[src/rtl/audio_pkg.sv]
// Shared audio constants and helpers for the mic level meter.
//   SAMPLE_W / MIC_MID : offset-binary microphone sample format
//   LEVEL_W / LEVEL_MAX: published loudness magnitude format
//   meter_state_e      : two-state window FSM encoding
//   mic_mag()          : |sample - mid-scale| as a SAMPLE_W-bit unsigned
package audio_pkg;

    localparam int              SAMPLE_W  = 12;
    localparam logic [11:0]     MIC_MID   = 12'd2048;
    localparam int              LEVEL_W   = 20;
    localparam logic [19:0]     LEVEL_MAX = 20'hFFFFF;

    typedef enum logic {
        ST_ACC = 1'b0,
        ST_PUB = 1'b1
    } meter_state_e;

    // Mid-scale 2048 itself fits in 12 bits, so sample 0 maps to 2048 and
    // sample 4095 to 2047 without any extra width.
    function automatic logic [SAMPLE_W-1:0] mic_mag(input logic [SAMPLE_W-1:0] s);
        return (s >= MIC_MID) ? (s - MIC_MID) : (MIC_MID - s);
    endfunction

endpackage

[src/rtl/mic_level_meter_if.sv]
// Sample-in / level-out bundle of the mic level meter.
//   sample_valid, sample : microphone samples (producer -> meter)
//   level, level_valid   : per-window saturated sum and its update pulse
//   peak                 : peak-hold / decay value, updated with level
// Modports: master = sample producer / level consumer, slave = meter.
interface mic_level_meter_if;

    logic                          sample_valid;
    logic [audio_pkg::SAMPLE_W-1:0] sample;
    logic [audio_pkg::LEVEL_W-1:0]  level;
    logic                          level_valid;
    logic [audio_pkg::LEVEL_W-1:0]  peak;

    modport master (
        output sample_valid, sample,
        input  level, level_valid, peak
    );

    modport slave (
        input  sample_valid, sample,
        output level, level_valid, peak
    );

endinterface

[src/rtl/mic_level_meter_peak_hold_decay.sv]
// Peak-hold register with geometric decay.
//   clk, reset : clock and synchronous active-high reset
//   upd        : one-cycle strobe, a new window level is being published
//   L          : the new saturated window level
//   peak       : held / decaying peak value
// A new level at or above the peak captures it and re-arms the hold counter.
// While the counter is non-zero each window just counts it down; after that
// each window removes peak >> DECAY_SHIFT, never dropping below the new level.
module peak_hold_decay
    import audio_pkg::*;
#(
    parameter int HOLD_WINDOWS = 4,
    parameter int DECAY_SHIFT  = 3
) (
    input  logic               clk,
    input  logic               reset,
    input  logic               upd,
    input  logic [LEVEL_W-1:0] L,
    output logic [LEVEL_W-1:0] peak
);

    logic [7:0]         hold_cnt;
    logic [LEVEL_W-1:0] decayed;

    // peak >> DECAY_SHIFT <= peak, so this cannot underflow. Below
    // 2^DECAY_SHIFT the decrement is zero and the peak stays put.
    assign decayed = peak - (peak >> DECAY_SHIFT);

    always_ff @(posedge clk) begin
        if (reset) begin
            peak     <= '0;
            hold_cnt <= '0;
        end else if (upd) begin
            if (L >= peak) begin
                peak     <= L;
                hold_cnt <= 8'(HOLD_WINDOWS);
            end else if (hold_cnt != 8'd0) begin
                hold_cnt <= hold_cnt - 8'd1;
            end else begin
                peak <= (decayed < L) ? L : decayed;
            end
        end
    end

endmodule

[src/rtl/mic_level_meter.sv]
// Microphone loudness meter.
//   clk, reset : clock and synchronous active-high reset
//   bus        : mic_level_meter_if.slave
//                in : sample_valid, sample (offset-binary, mid-scale 2048)
//                out: level (saturated window sum of |sample-2048|),
//                     level_valid (one-cycle pulse per window), peak
// Window length is 2^LOG2_WIN accepted samples. The accumulator never stalls:
// on the last sample of a window the full sum is published straight into the
// level register and the accumulator restarts at zero, so a sample arriving
// in the following (PUB) cycle simply opens the next window.
module mic_level_meter
    import audio_pkg::*;
#(
    parameter int LOG2_WIN     = 8,
    parameter int HOLD_WINDOWS = 4,
    parameter int DECAY_SHIFT  = 3
) (
    input  logic             clk,
    input  logic             reset,
    mic_level_meter_if.slave bus
);

    localparam int ACC_W = LOG2_WIN + SAMPLE_W;

    meter_state_e         state;
    logic [ACC_W-1:0]     acc;
    logic [ACC_W-1:0]     sum;
    logic [LOG2_WIN-1:0]  sample_cnt;
    logic [SAMPLE_W-1:0]  mag;
    logic                 win_done;
    logic [LEVEL_W-1:0]   sum_sat;
    logic [LEVEL_W-1:0]   level_q;
    logic                 level_valid_q;
    logic [LEVEL_W-1:0]   peak_w;

    assign mag = mic_mag(bus.sample);

    // 2^LOG2_WIN samples of at most 2048 fit in ACC_W bits without wrap.
    assign sum = acc + ACC_W'(mag);

    // The last sample of the window is being accepted this cycle.
    assign win_done = bus.sample_valid && (sample_cnt == '1);

    generate
        if (ACC_W > LEVEL_W) begin : g_sat
            assign sum_sat = (sum > ACC_W'(LEVEL_MAX)) ? LEVEL_MAX : sum[LEVEL_W-1:0];
        end else begin : g_nosat
            assign sum_sat = LEVEL_W'(sum);
        end
    endgenerate

    always_ff @(posedge clk) begin
        if (reset) begin
            state         <= ST_ACC;
            acc           <= '0;
            sample_cnt    <= '0;
            level_q       <= '0;
            level_valid_q <= 1'b0;
        end else begin
            if (bus.sample_valid) begin
                sample_cnt <= sample_cnt + 1'b1;
                acc        <= win_done ? '0 : sum;
            end

            // Registered so level/level_valid/peak all land in the PUB cycle.
            level_valid_q <= win_done;
            if (win_done) begin
                level_q <= sum_sat;
            end

            case (state)
                ST_ACC:  if (win_done) state <= ST_PUB;
                ST_PUB:  state <= ST_ACC;
                default: state <= ST_ACC;
            endcase
        end
    end

    // Strobed on the edge that enters PUB so peak changes together with level.
    peak_hold_decay #(
        .HOLD_WINDOWS (HOLD_WINDOWS),
        .DECAY_SHIFT  (DECAY_SHIFT)
    ) u_peak (
        .clk   (clk),
        .reset (reset),
        .upd   (win_done),
        .L     (sum_sat),
        .peak  (peak_w)
    );

    assign bus.level       = level_q;
    assign bus.level_valid = level_valid_q;
    assign bus.peak        = peak_w;

endmodule

[src/flat_wrapper.sv]
// flat-port wrapper written by rule: the top's interface ports become plain ports
module mic_level_meter_flat import audio_pkg::*;
#(
    parameter int LOG2_WIN     = 8,
    parameter int HOLD_WINDOWS = 4,
    parameter int DECAY_SHIFT  = 3
)
  (clk, reset, bus_sample_valid, bus_sample, bus_level, bus_level_valid, bus_peak);
  mic_level_meter_if bus_i ();
  input  logic clk;
  input  logic reset;
  input wire logic [$bits(bus_i.sample_valid)-1:0] bus_sample_valid;
  input wire logic [$bits(bus_i.sample)-1:0] bus_sample;
  output wire logic [$bits(bus_i.level)-1:0] bus_level;
  output wire logic [$bits(bus_i.level_valid)-1:0] bus_level_valid;
  output wire logic [$bits(bus_i.peak)-1:0] bus_peak;
  assign bus_i.sample_valid = bus_sample_valid;
  assign bus_i.sample = bus_sample;
  assign bus_level = bus_i.level;
  assign bus_level_valid = bus_i.level_valid;
  assign bus_peak = bus_i.peak;
  mic_level_meter #(.LOG2_WIN(LOG2_WIN), .HOLD_WINDOWS(HOLD_WINDOWS), .DECAY_SHIFT(DECAY_SHIFT)) u_core (.clk(clk), .reset(reset), .bus(bus_i));
endmodule
[config.mk]
export PLATFORM = ihp-sg13g2
export DESIGN_NAME = mic_level_meter_flat
export DESIGN_NICKNAME = d
export VERILOG_FILES = /design/src/rtl/audio_pkg.sv /design/src/rtl/mic_level_meter_if.sv /design/src/rtl/mic_level_meter_peak_hold_decay.sv /design/src/rtl/mic_level_meter.sv /design/src/flat_wrapper.sv
export SDC_FILE = /design/constraint.sdc
export NUM_CORES = 1
export LEC_CHECK = 0
export BUFFER_PORTS_ARGS = -buffer_cell sg13g2_buf_2
export CELL_PAD_IN_SITES_DETAIL_PLACEMENT = 1
export CELL_PAD_IN_SITES_GLOBAL_PLACEMENT = 1
export CORE_ASPECT_RATIO = 0.9
export CORE_MARGIN = 25
export CORE_UTILIZATION = 25
export CTS_CLUSTER_SIZE = 7
export DETAILED_ROUTE_END_ITERATION = 12
export PLACE_DENSITY = 0.58
export SYNTH_ARGS = -nofsm -noshare
export SYNTH_HDL_FRONTEND = slang
export SYNTH_SLANG_ARGS = --single-unit
[constraint.sdc]
create_clock -name clk -period 8.2 [get_ports clk]
set_clock_uncertainty 0.15 [all_clocks]
set_input_delay 1.23 -clock clk [delete_from_list [all_inputs] [get_ports clk]]
set_output_delay 1.23 -clock clk [all_outputs]
set_load 0.02 [all_outputs]
==> results of run 1 <==
[area by class of cell]
cell class	instances	area [µm²]	share of cell area [%]
flip-flops and latches	77	3770	26.0
multi-input cells	819	8240	56.8
inverters	47	256	1.76
clock inverters	3	16.3	0.113
repair buffers	111	905	6.24
clock buffers	17	749	5.17
tie cells	77	559	3.85
[worst max-delay path: cells and delay by family]
kind | cells | cell delay (ns)
AO/OA/AOI/OAI | 9 | 2.52
XOR/XNOR | 1 | 0.29
buffers and inverters | 3 | 0.46
AND/OR/NAND/NOR | 8 | 1.37
[power breakdown]
part	switching [mW]	total [mW]	internal (mW)
Combinational	0.104	0.156	0.0522
Clock	0.141	0.436	0.293
Sequential	0.00639	0.525	0.519
[final timing paths]
kind / startpoint / end / slack [ns] / cells past startpoint
setup reg to reg: u_core.acc[0] / u_core.u_peak.peak[15] / 3.34 / 18
hold / removal: u_core.u_peak.hold_cnt[5] / u_core.u_peak.hold_cnt[5] / 0.15 / 2
setup / recovery: bus_sample[1] / u_core.u_peak.peak[15] / 2.34 / 21
hold reg to reg: u_core.u_peak.hold_cnt[5] / u_core.u_peak.hold_cnt[5] / 0.15 / 2
[per-layer routing]
metal | wire length (µm) | part of all wire [%] | vias up | GRT usage, %
Metal5 | 0 | 0 | - | 0
Metal4 | 244 | 0.71 | 0 | 0
Metal3 | 16900 | 49 | 55 | 10.4
Metal2 | 17400 | 50 | 3392 | 13.2
Metal1 | - | - | 3808 | -
[cell usage in the layout (no fill, tap or decap), types with 4 or more instances in the layout]
cell type / synthesis / routed
sg13g2_nor4_1: 11 / 11
sg13g2_nand2b_1: 22 / 22
sg13g2_and4_1: 8 / 8
sg13g2_mux2_1: 20 / 20
sg13g2_o21ai_1: 87 / 87
sg13g2_nor2_1: 159 / 159
sg13g2_a22oi_1: 34 / 34
sg13g2_nand3b_1: 4 / 4
sg13g2_buf_16: 0 / 16
sg13g2_and3_1: 11 / 11
sg13g2_a21oi_1: 83 / 83
sg13g2_nor4_2: 4 / 4
sg13g2_buf_2: 21 / 55
sg13g2_buf_1: 54 / 56
sg13g2_nand4_1: 19 / 19
sg13g2_nand2_1: 67 / 67
sg13g2_dfrbpq_1: 77 / 77
sg13g2_or3_1: 7 / 7
sg13g2_a21o_1: 16 / 16
sg13g2_or4_1: 7 / 7
sg13g2_nand3_1: 41 / 41
sg13g2_or2_1: 13 / 13
sg13g2_a21oi_2: 4 / 4
sg13g2_a221oi_1: 35 / 35
sg13g2_inv_1: 47 / 50
sg13g2_nand2_2: 13 / 13
sg13g2_xnor2_1: 55 / 55
sg13g2_nor3_1: 35 / 35
sg13g2_tiehi: 1 / 77
sg13g2_and2_1: 23 / 23
sg13g2_xor2_1: 19 / 19
sg13g2_nor2b_1: 19 / 19
[sequential cells by signal, summed over array words and instances, names as in the netlist]
| name | flops |
|---|---|
| u_core.u_peak.hold_cnt | 8 |
| u_core.bus.level_valid | 1 |
| u_core.bus.level | 20 |
| u_core.sample_cnt | 8 |
| u_core.u_peak.peak | 20 |
| u_core.acc | 20 |
[stage by stage]
stage / area (µm²) / setup WS (ns) / cells
floorplan: 13700 / 3.66 / 1108
global placement: 13700 / 2.21 / 1131
detailed placement: 13700 / 2.06 / 1131
CTS: 14500 / 2.39 / 1151
global route: 14500 / 1.86 / 1151
finish: 14500 / 2.34 / 1151
[logic make-up after synthesis]
family | Yosys count
and+or+nand+nor | 465
buffers and inverters | 135
xor gates and xnor gates | 74
other | 1
DFF | 77
muxes | 20
AOI/OAI and AO/OA | 260
==> results.toml, run 1 <==
[critical_path]
crit_path_top_delay_cell = "sg13g2_a221oi_1"
worstPathArrival_ns = 5.88
critical_path.startpoint_type = "input port"
cell_seen_most_often_among_critical_path_stages = "sg13g2_a221oi_1"
worst_ep_required_time_ns = 8.22
crit_path_max_fanout = 8
crit_path_cell_trace = "buf_2, buf_1, or3_1, a221oi_1, a21oi_1, nand4_1, a221oi_1, a21oi_2, a221oi_1, a21oi_2, nor4_2, and2_1, xnor2_1, nor3_1, a22oi_1, nand2_2, a221oi_1, nor2_2, buf_1, nand2_2, o21ai_1"
worstSetupEndpointType = "flop"
worst_path_largest_cell_delay_ns = 0.53
worstSetupPathType = "in -> reg"

[timing]
timing.final.crit_period_ns = 5.86
report.final.setup_viol = 0
fin_worst_hold_slack_ns = 0.150
fanout_violations = 1
timing_worst_slew_pin_value_ns = 0.615
hold_viol_final = 0
setup_repair_after_global_routing_missed_its_margin = "false"
fin_tns_setup_ns = 0
timing.slew.headroom_pct = 75.5
slew_viol_final = 0
fmaxAchievable_ghz = 0.171
min_period_over_period_pct = 71.4

[clock_tree]
clock_latency_ns = 0.31
clock-sinks = 77
cts-resized-gates = 0
cts_tree = "done"
htree_num_levels = 4
number_of_buffers_added_to_fix_hold_violations_after_cts = 0
path_clk_slew_ns = 0.03
cts.root.buffer_cell = "sg13g2_buf_8"
cts_setup_buffers = 0
cts.path.max_buffers = 2
cts_buffers = 17

[synthesis]
post-synth-top-count-cell = "sg13g2_nor2_1"
synthTopCellsByArea = "sg13g2_dfrbpq_1 29%, sg13g2_nor2_1 8.8%, sg13g2_xnor2_1 6.1%"
mappedNetlistArea_um2 = 13100
synth_simple_gate_area_share_pct = 31.4
synth.lib_cells_used.distinct = 36
synth-warning-count = 1
ys_seq_elements = 77
post_synth.cell_area_avg_um2 = 12.7
yosysTopAreaCell = "sg13g2_dfrbpq_1"
synthesis.instances = 1032
synth-main-ff-cell = "sg13g2_dfrbpq_1"
yosys-top-cells-count = "159 x sg13g2_nor2_1, 87 x sg13g2_o21ai_1, 83 x sg13g2_a21oi_1"
post_synth_xor_area_fraction_pct = 8.20
synthMuxAreaShare_pct = 2.77
combinational_family_with_the_most_area_after_synthesis = "simple AND/OR/NAND/NOR gates"
synth_top_cell_area_share_pct = 28.8
seq_area_frac_synth_pct = 28.8
synth-compound-area-share_pct = 20.6

[detailed_routing]
wirelength_um = 34500
routed-via-count = 7255
wire_per_inst_um = 30.0
firstDrtPassIters = 4
dr.first_iter.drc_count = 325
antenna_left = 0
route.detailed.vias_per_inst = 6.30
remaining_drc_errors = 0

[placement]
globalplace.congestion = 0.487
dp.final_hpwl_um = 27700
numPortBuffers = 55

[cells_and_area]
final_net_count = 1165
fill_cells = 3935
diodes = 0
area_delta_synth_final_pct = 10.7
finish.utilization_pct = 28.0
final_layout_size_suffix_gt1_share_pct = 8.34

[die]
initial_standard_cell_utilization_of_the_core_pct = 25.3
pin_count = 56
placement_rows = 57
chipHeight_um = 267
die_area_um2 = 77800
core_um2 = 51800
die_width_um = 291
tap_cells = 0

[status]
outcome = "finished with violations"
violated_checks = "max-fanout violations"

[grt]
grt_pass1_vias = 7766
number_of_antenna_violations_at_the_first_check_in_global_routing = 0
grt_start_max_net_pins = 17
grt_util_all_layers_pct = 5.85
global_route_total_overflow = 0
grt_first_pass_wirelength_um = 53200

[power]
power.density_cell_area_nw_per_um2 = 77.1
power.static_leakage_nw = 2280
totalPowerFinal_mw = 1.12
vdd_drop_max_v = 0.000617

[min_path]
hp-class = "reg -> reg"

[run]
max_cap_viol_count = 0
No activity file was read; power rests on OpenSTA's default activity.
==> inputs of run 2 (changes only) <==
- PLACE_DENSITY: 0.58 -> 0.6
- clock period: 8.2 -> 5 ns (I/O delays scaled with it)
==> run 2 against run 1 <==
The run still ends with max-fanout violations unresolved; power up 64%; utilization up 0.36 points; cell area up 1.3%; count of clock-buffer cells in the layout unchanged; flip-flop and latch count unchanged; sequential power up 64%.
==> results.toml, run 2 (same netlist as run 1, synthesis figures left out) <==
[timing]
timing.slew.headroom_pct = 76.7
fin_worst_hold_slack_ns = 0.146
timing_worst_slew_pin_value_ns = 0.585
setup_repair_after_global_routing_missed_its_margin = "false"
fmaxAchievable_ghz = 0.217
min_period_over_period_pct = 92.0
fanout_violations = 1
hold_viol_final = 0
report.final.setup_viol = 0
slew_viol_final = 0
timing.final.crit_period_ns = 4.60

[critical_path]
crit_path_max_fanout = 7
rrSetupSlack_ns = 0.88
worstSetupStartpoint = "bus_sample[0]"
critical_path.startpoint_type = "input port"
worstReg2RegStart = "u_core.u_peak.peak[1]"
worst_path_largest_cell_delay_ns = 0.36
worstPathArrival_ns = 4.61
worstSetupPathType = "in -> reg"
crit_path_cell_trace = "buf_2, buf_1, nor2_1, o21ai_1, nand4_1, nand4_1, a221oi_1, buf_1, o21ai_1, xnor2_1, nor3_1, a221oi_1, nand3_1, a221oi_1, a21oi_1, or4_1, a22oi_1, a21oi_1, nor4_2, buf_8, buf_2, mux2_1, o21ai_1"
crit_path_top_delay_cell = "sg13g2_nand4_1"
worstSetupEndpointType = "flop"
worst_ep_required_time_ns = 5.01

[status]
violated_checks = "max-fanout violations"
outcome = "finished with violations"

[power]
power.density_cell_area_nw_per_um2 = 125
clockPowerShare_pct = 38.5
switching_share_pct = 22.2
vdd_drop_max_v = 0.00157
netSwitchingPower_mw = 0.407
power.sequential.fraction_pct = 47.1
power.static_leakage_nw = 2270
power.share.combinational_pct = 14.4
totalPowerFinal_mw = 1.83
internal_power_mw = 1.42

[die]
pin_count = 56
die_area_um2 = 77800
initial_standard_cell_utilization_of_the_core_pct = 25.3
placement_rows = 57
chipHeight_um = 267
die_width_um = 291
tap_cells = 0
core_um2 = 51800

[clock_tree]
cts_tree = "done"
htree_num_levels = 4
cts.path.max_buffers = 2
cts.root.buffer_cell = "sg13g2_buf_8"
clock_latency_ns = 0.30
cts_buffers = 17
path_clk_slew_ns = 0.03
clock-sinks = 77

[detailed_routing]
wire_per_inst_um = 29.1
dr.first_iter.drc_count = 404
wirelength_um = 34100
remaining_drc_errors = 0
antenna_left = 0
route.detailed.vias_per_inst = 6.20
firstDrtPassIters = 6
routed-via-count = 7256

[grt]
number_of_antenna_violations_at_the_first_check_in_global_routing = 0
grt_pass1_vias = 7834
grt_start_max_net_pins = 17
grt_util_all_layers_pct = 5.80
global_route_total_overflow = 0
grt_first_pass_wirelength_um = 53400

[placement]
dp.final_hpwl_um = 27800
numPortBuffers = 55
globalplace.congestion = 0.475

[cells_and_area]
final_cell_mix = "159 x sg13g2_nor2_1, 87 x sg13g2_o21ai_1, 83 x sg13g2_a21oi_1, 77 x sg13g2_dfrbpq_1, 77 x sg13g2_tiehi"
layout.cells.most_common = "sg13g2_nor2_1"
final_layout_size_suffix_gt1_share_pct = 8.63
diodes = 0
final_net_count = 1185
fill_cells = 3935
area_delta_synth_final_pct = 12.1

[run]
max_cap_viol_count = 0

[min_path]
startpoint_of_the_tightest_hold_check_path = "u_core.u_peak.hold_cnt[6]"
hp-class = "reg -> reg"
run 2: final cells by class:
| cell class | instances | area (µm²) | share of cell area, % |
|---|---|---|---|
| clock buffer | 17 | 749 | 5.10 |
| inverter | 47 | 256 | 1.74 |
| tie | 77 | 559 | 3.80 |
| timing repair buffer | 131 | 1090 | 7.45 |
| sequential | 77 | 3770 | 25.7 |
| multi-input combinational | 819 | 8240 | 56.1 |
| clock inverter | 3 | 16.3 | 0.111 |
run 2: metrics by stage:
step | utilization [%] | TNS, ns | cell area (µm²) | cells | setup WS (ns)
global placement | 26.8 | 0 | 13900 | 1149 | 0.121
detailed placement | 26.8 | -0.00966 | 13900 | 1149 | -0.00966
global route | 28.3 | 0 | 14700 | 1171 | 0.0877
floorplan | - | 0 | 13700 | 1108 | 0.936
finish | 28.3 | 0 | 14700 | 1171 | 0.399
CTS | 28.3 | 0 | 14700 | 1169 | 0.296
run 2: final timing paths:
check,end,cells past startpoint
max,u_core.u_peak.peak[5],23
min,u_core.u_peak.hold_cnt[6],2
max reg2reg,u_core.u_peak.peak[5],21
min reg2reg,u_core.u_peak.hold_cnt[6],2
run 2: repair_timing:
action | CTS | global route
resized for setup | 0 | 0
endpoints found under the setup margin | 0 | 16
hold buffers | 0 | 0
setup buffers | 0 | 2
run 2: power groups by stage:
stage	sequential [mW]	clock, mW	combinational, mW
2_1_floorplan	0.862	0	0.201
3_3_place_gp	0.869	0	0.260
3_5_place_dp	0.869	0	0.262
4_1_cts	0.862	0.719	0.263
5_1_grt	0.863	0.743	0.297
6_report	0.862	0.705	0.264
run 2: routing by layer:
layer   vias up  wire length, µm  GRT usage, %
Metal1     3847                -             -
Metal2     3350            17300          13.3
Metal3       59            16300          10.2
Metal4        0              430             0
Metal5        -                0             0
run 2: worst max-delay path, delay by kind of cell:
family / cells / cell delay (ns)
AO/OA/AOI/OAI: 9 / 1.48
XOR/XNOR: 1 / 0.22
buffers and inverters: 5 / 0.64
multiplexers: 1 / 0.19
AND/OR/NAND/NOR: 7 / 1.31
==> inputs of run 3 (changes only) <==
- PLACE_DENSITY: 0.6 -> 0.59
- SYNTH_HIERARCHICAL: default -> 1
==> run 3 against run 2 <==
Via count increased by 16%; fmax increased by 0.24%; largest cell class unchanged; cell area increased by 7.8%; count of clock-buffer cells in the layout unchanged; die area increased by 7.9%; final cell count increased by 11%; the flow still finishes with violations (max-fanout violations); non-clock buffer count increased by 26; synthesized cell count increased by 11%.
==> results.toml, run 3 <==
[power]
switching_share_pct = 23.7
power.static_leakage_nw = 2450
power.density_cell_area_nw_per_um2 = 120
totalPowerFinal_mw = 1.90
power.sequential.fraction_pct = 46.0
power.share.combinational_pct = 16.8
clockPowerShare_pct = 37.2
vdd_drop_max_v = 0.00161
netSwitchingPower_mw = 0.449
internal_power_mw = 1.44

[timing]
fmaxAchievable_ghz = 0.218
slew_viol_final = 0
hold_viol_final = 0
timing.slew.headroom_pct = 78.5
setup_repair_after_global_routing_missed_its_margin = "false"
min_period_over_period_pct = 91.8
fin_tns_setup_ns = 0
timing.final.crit_period_ns = 4.59
finalWorstSetupSlack_ns = 0.411
fanout_violations = 1
report.final.setup_viol = 0
timing_worst_slew_pin_value_ns = 0.540

[cells_and_area]
diodes = 0
final_cell_mix = "113 x sg13g2_nand2_1, 101 x sg13g2_nor2_1, 96 x sg13g2_buf_1, 92 x sg13g2_o21ai_1, 82 x sg13g2_nand3_1"
layout.cells.most_common = "sg13g2_nand2_1"
area_delta_synth_final_pct = 10.2
number_of_standard_cells_in_the_final_layout_excluding_fillers = 1301
fill_cells = 4326
final_net_count = 1315
finish.utilization_pct = 28.2
final_layout_size_suffix_gt1_share_pct = 8.07
multi_input_comb_area_um2 = 9120
register_area_um2 = 3770

[critical_path]
rrSetupSlack_ns = 0.98
worst_ep_required_time_ns = 5.03
worst_path_largest_cell_delay_ns = 0.43
worstSetupPathType = "in -> reg"
crit_path_cell_trace = "buf_2, buf_1, nor4_2, a21oi_2, xnor2_1, a21o_1, a221oi_1, nor2_1, a221oi_1, xnor2_1, inv_1, a22oi_1, a21o_1, nand4_1, o21ai_1, nand3b_1, nand3_1, nand2b_1, nand2_1, buf_2, buf_1, nor3_1, nand3_1, nand3_1"
worstPathArrival_ns = 4.62
critical_path.startpoint_type = "input port"
cell_seen_most_often_among_critical_path_stages = "sg13g2_nand3_1"
worstSetupEndpointType = "flop"
crit_path_top_delay_cell = "sg13g2_xnor2_1"
crit_path_max_fanout = 8

[detailed_routing]
dr.first_iter.drc_count = 440
routed-via-count = 8391
remaining_drc_errors = 0
route.detailed.vias_per_inst = 6.45
wire_per_inst_um = 29.5
antenna_left = 0
firstDrtPassIters = 5
wirelength_um = 38400

[placement]
dp_slack_ns = 0.110
globalplace.congestion = 0.466
place.detailed.instances = 1281
dp.final_hpwl_um = 31300
numPortBuffers = 55

[die]
placement_rows = 59
chipHeight_um = 277
die_area_um2 = 84000
core_um2 = 56200
initial_standard_cell_utilization_of_the_core_pct = 25.6
tap_cells = 0
pin_count = 56
die_width_um = 303

[synthesis]
synth.lib_cells_used.distinct = 40
synthesis.instances = 1149
seq_area_frac_synth_pct = 26.3
synthTopCellsByArea = "sg13g2_dfrbpq_1 26%, sg13g2_o21ai_1 5.8%, sg13g2_nand2_1 5.7%"
mappedNetlistArea_um2 = 14400
synth_top_cell_area_share_pct = 26.3
synth-main-ff-cell = "sg13g2_dfrbpq_1"
yosys-top-cells-count = "113 x sg13g2_nand2_1, 101 x sg13g2_nor2_1, 92 x sg13g2_o21ai_1"
ys_seq_elements = 77
post_synth.cell_area_avg_um2 = 12.5
post-synth-top-count-cell = "sg13g2_nand2_1"
synth-warning-count = 5
yosysTopAreaCell = "sg13g2_dfrbpq_1"

[clock_tree]
cts_setup_buffers = 0
cts_tree = "done"
htree_num_levels = 4
cts-resized-gates = 0
path_clk_slew_ns = 0.03
cts.root.buffer_cell = "sg13g2_buf_8"
number_of_buffers_added_to_fix_hold_violations_after_cts = 0
cts.path.max_buffers = 2
clock-sinks = 77
clock_latency_ns = 0.30
cts_buffers = 17

[grt]
global_route_total_overflow = 0
grt_first_pass_wirelength_um = 60100
grt_start_max_net_pins = 17
number_of_antenna_violations_at_the_first_check_in_global_routing = 0
grt_pass1_vias = 8831
grt_util_all_layers_pct = 5.97

[min_path]
hp-class = "reg -> reg"

[run]
max_cap_viol_count = 0

[status]
violated_checks = "max-fanout violations"
outcome = "finished with violations"
==> run 3: metal layers <==
layer	global-route usage, %	wire length, µm	vias up
Metal4	0	567	0
Metal3	9.41	17100	103
Metal2	15.1	20700	4002
Metal5	0	0	-
Metal1	-	-	4286
==> run 3: worst paths after layout <==
kind,start,to,depth (start not counted)
setup / recovery,bus_sample[1],u_core/u_peak/peak[15],24
hold / removal,u_core/u_peak/hold_cnt[7],u_core/u_peak/hold_cnt[7],1
setup reg to reg,u_core/acc[1],u_core/u_peak/peak[15],22
hold reg to reg,u_core/u_peak/hold_cnt[7],u_core/u_peak/hold_cnt[7],1
==> run 3: critical path, delay by kind of cell <==
kind,cells,cell delay (ns)
xor gates and xnor gates,2,0.61
AOI/OAI and AO/OA,7,1.30
buffers and inverters,5,0.60
and+or+nand+nor,10,1.36
==> run 3: cells by family (layout without fill, tap and decap cells) <==
logic type | after synthesis | count (layout) | share of synthesized area, %
and+or+nand+nor | 562 | 562 | 35.4
xor gates and xnor gates | 70 | 70 | 7.07
muxes | 16 | 16 | 2.02
other | 2 | 77 | 0.101
AOI/OAI and AO/OA | 256 | 256 | 18.9
buffers and inverters | 166 | 243 | 10.2
DFF | 77 | 77 | 26.3
==> run 3: area by class of cell <==
type,count,share of cell area [%]
tie,77,3.53
inverter,66,2.29
sequential,77,23.8
clock buffer,17,4.73
timing repair buffer,157,7.90
clock inverter,3,0.103
multi-input combinational,904,57.6
==> run 3: metrics by stage <==
step                instance area [µm²]  hold slack (ns)
CTS                               15800            0.133
global route                      15800            0.142
global placement                  15100            0.118
detailed placement                15100            0.126
floorplan                         14900            0.109
finish                            15800            0.129
==> run 3: power groups by stage <==
stage / combinational, mW / sequential, mW / clock (mW)
5_1_grt: 0.354 / 0.874 / 0.743
3_5_place_dp: 0.314 / 0.880 / 0
6_report: 0.318 / 0.872 / 0.706
3_3_place_gp: 0.311 / 0.880 / 0
4_1_cts: 0.317 / 0.872 / 0.720
2_1_floorplan: 0.236 / 0.868 / 0
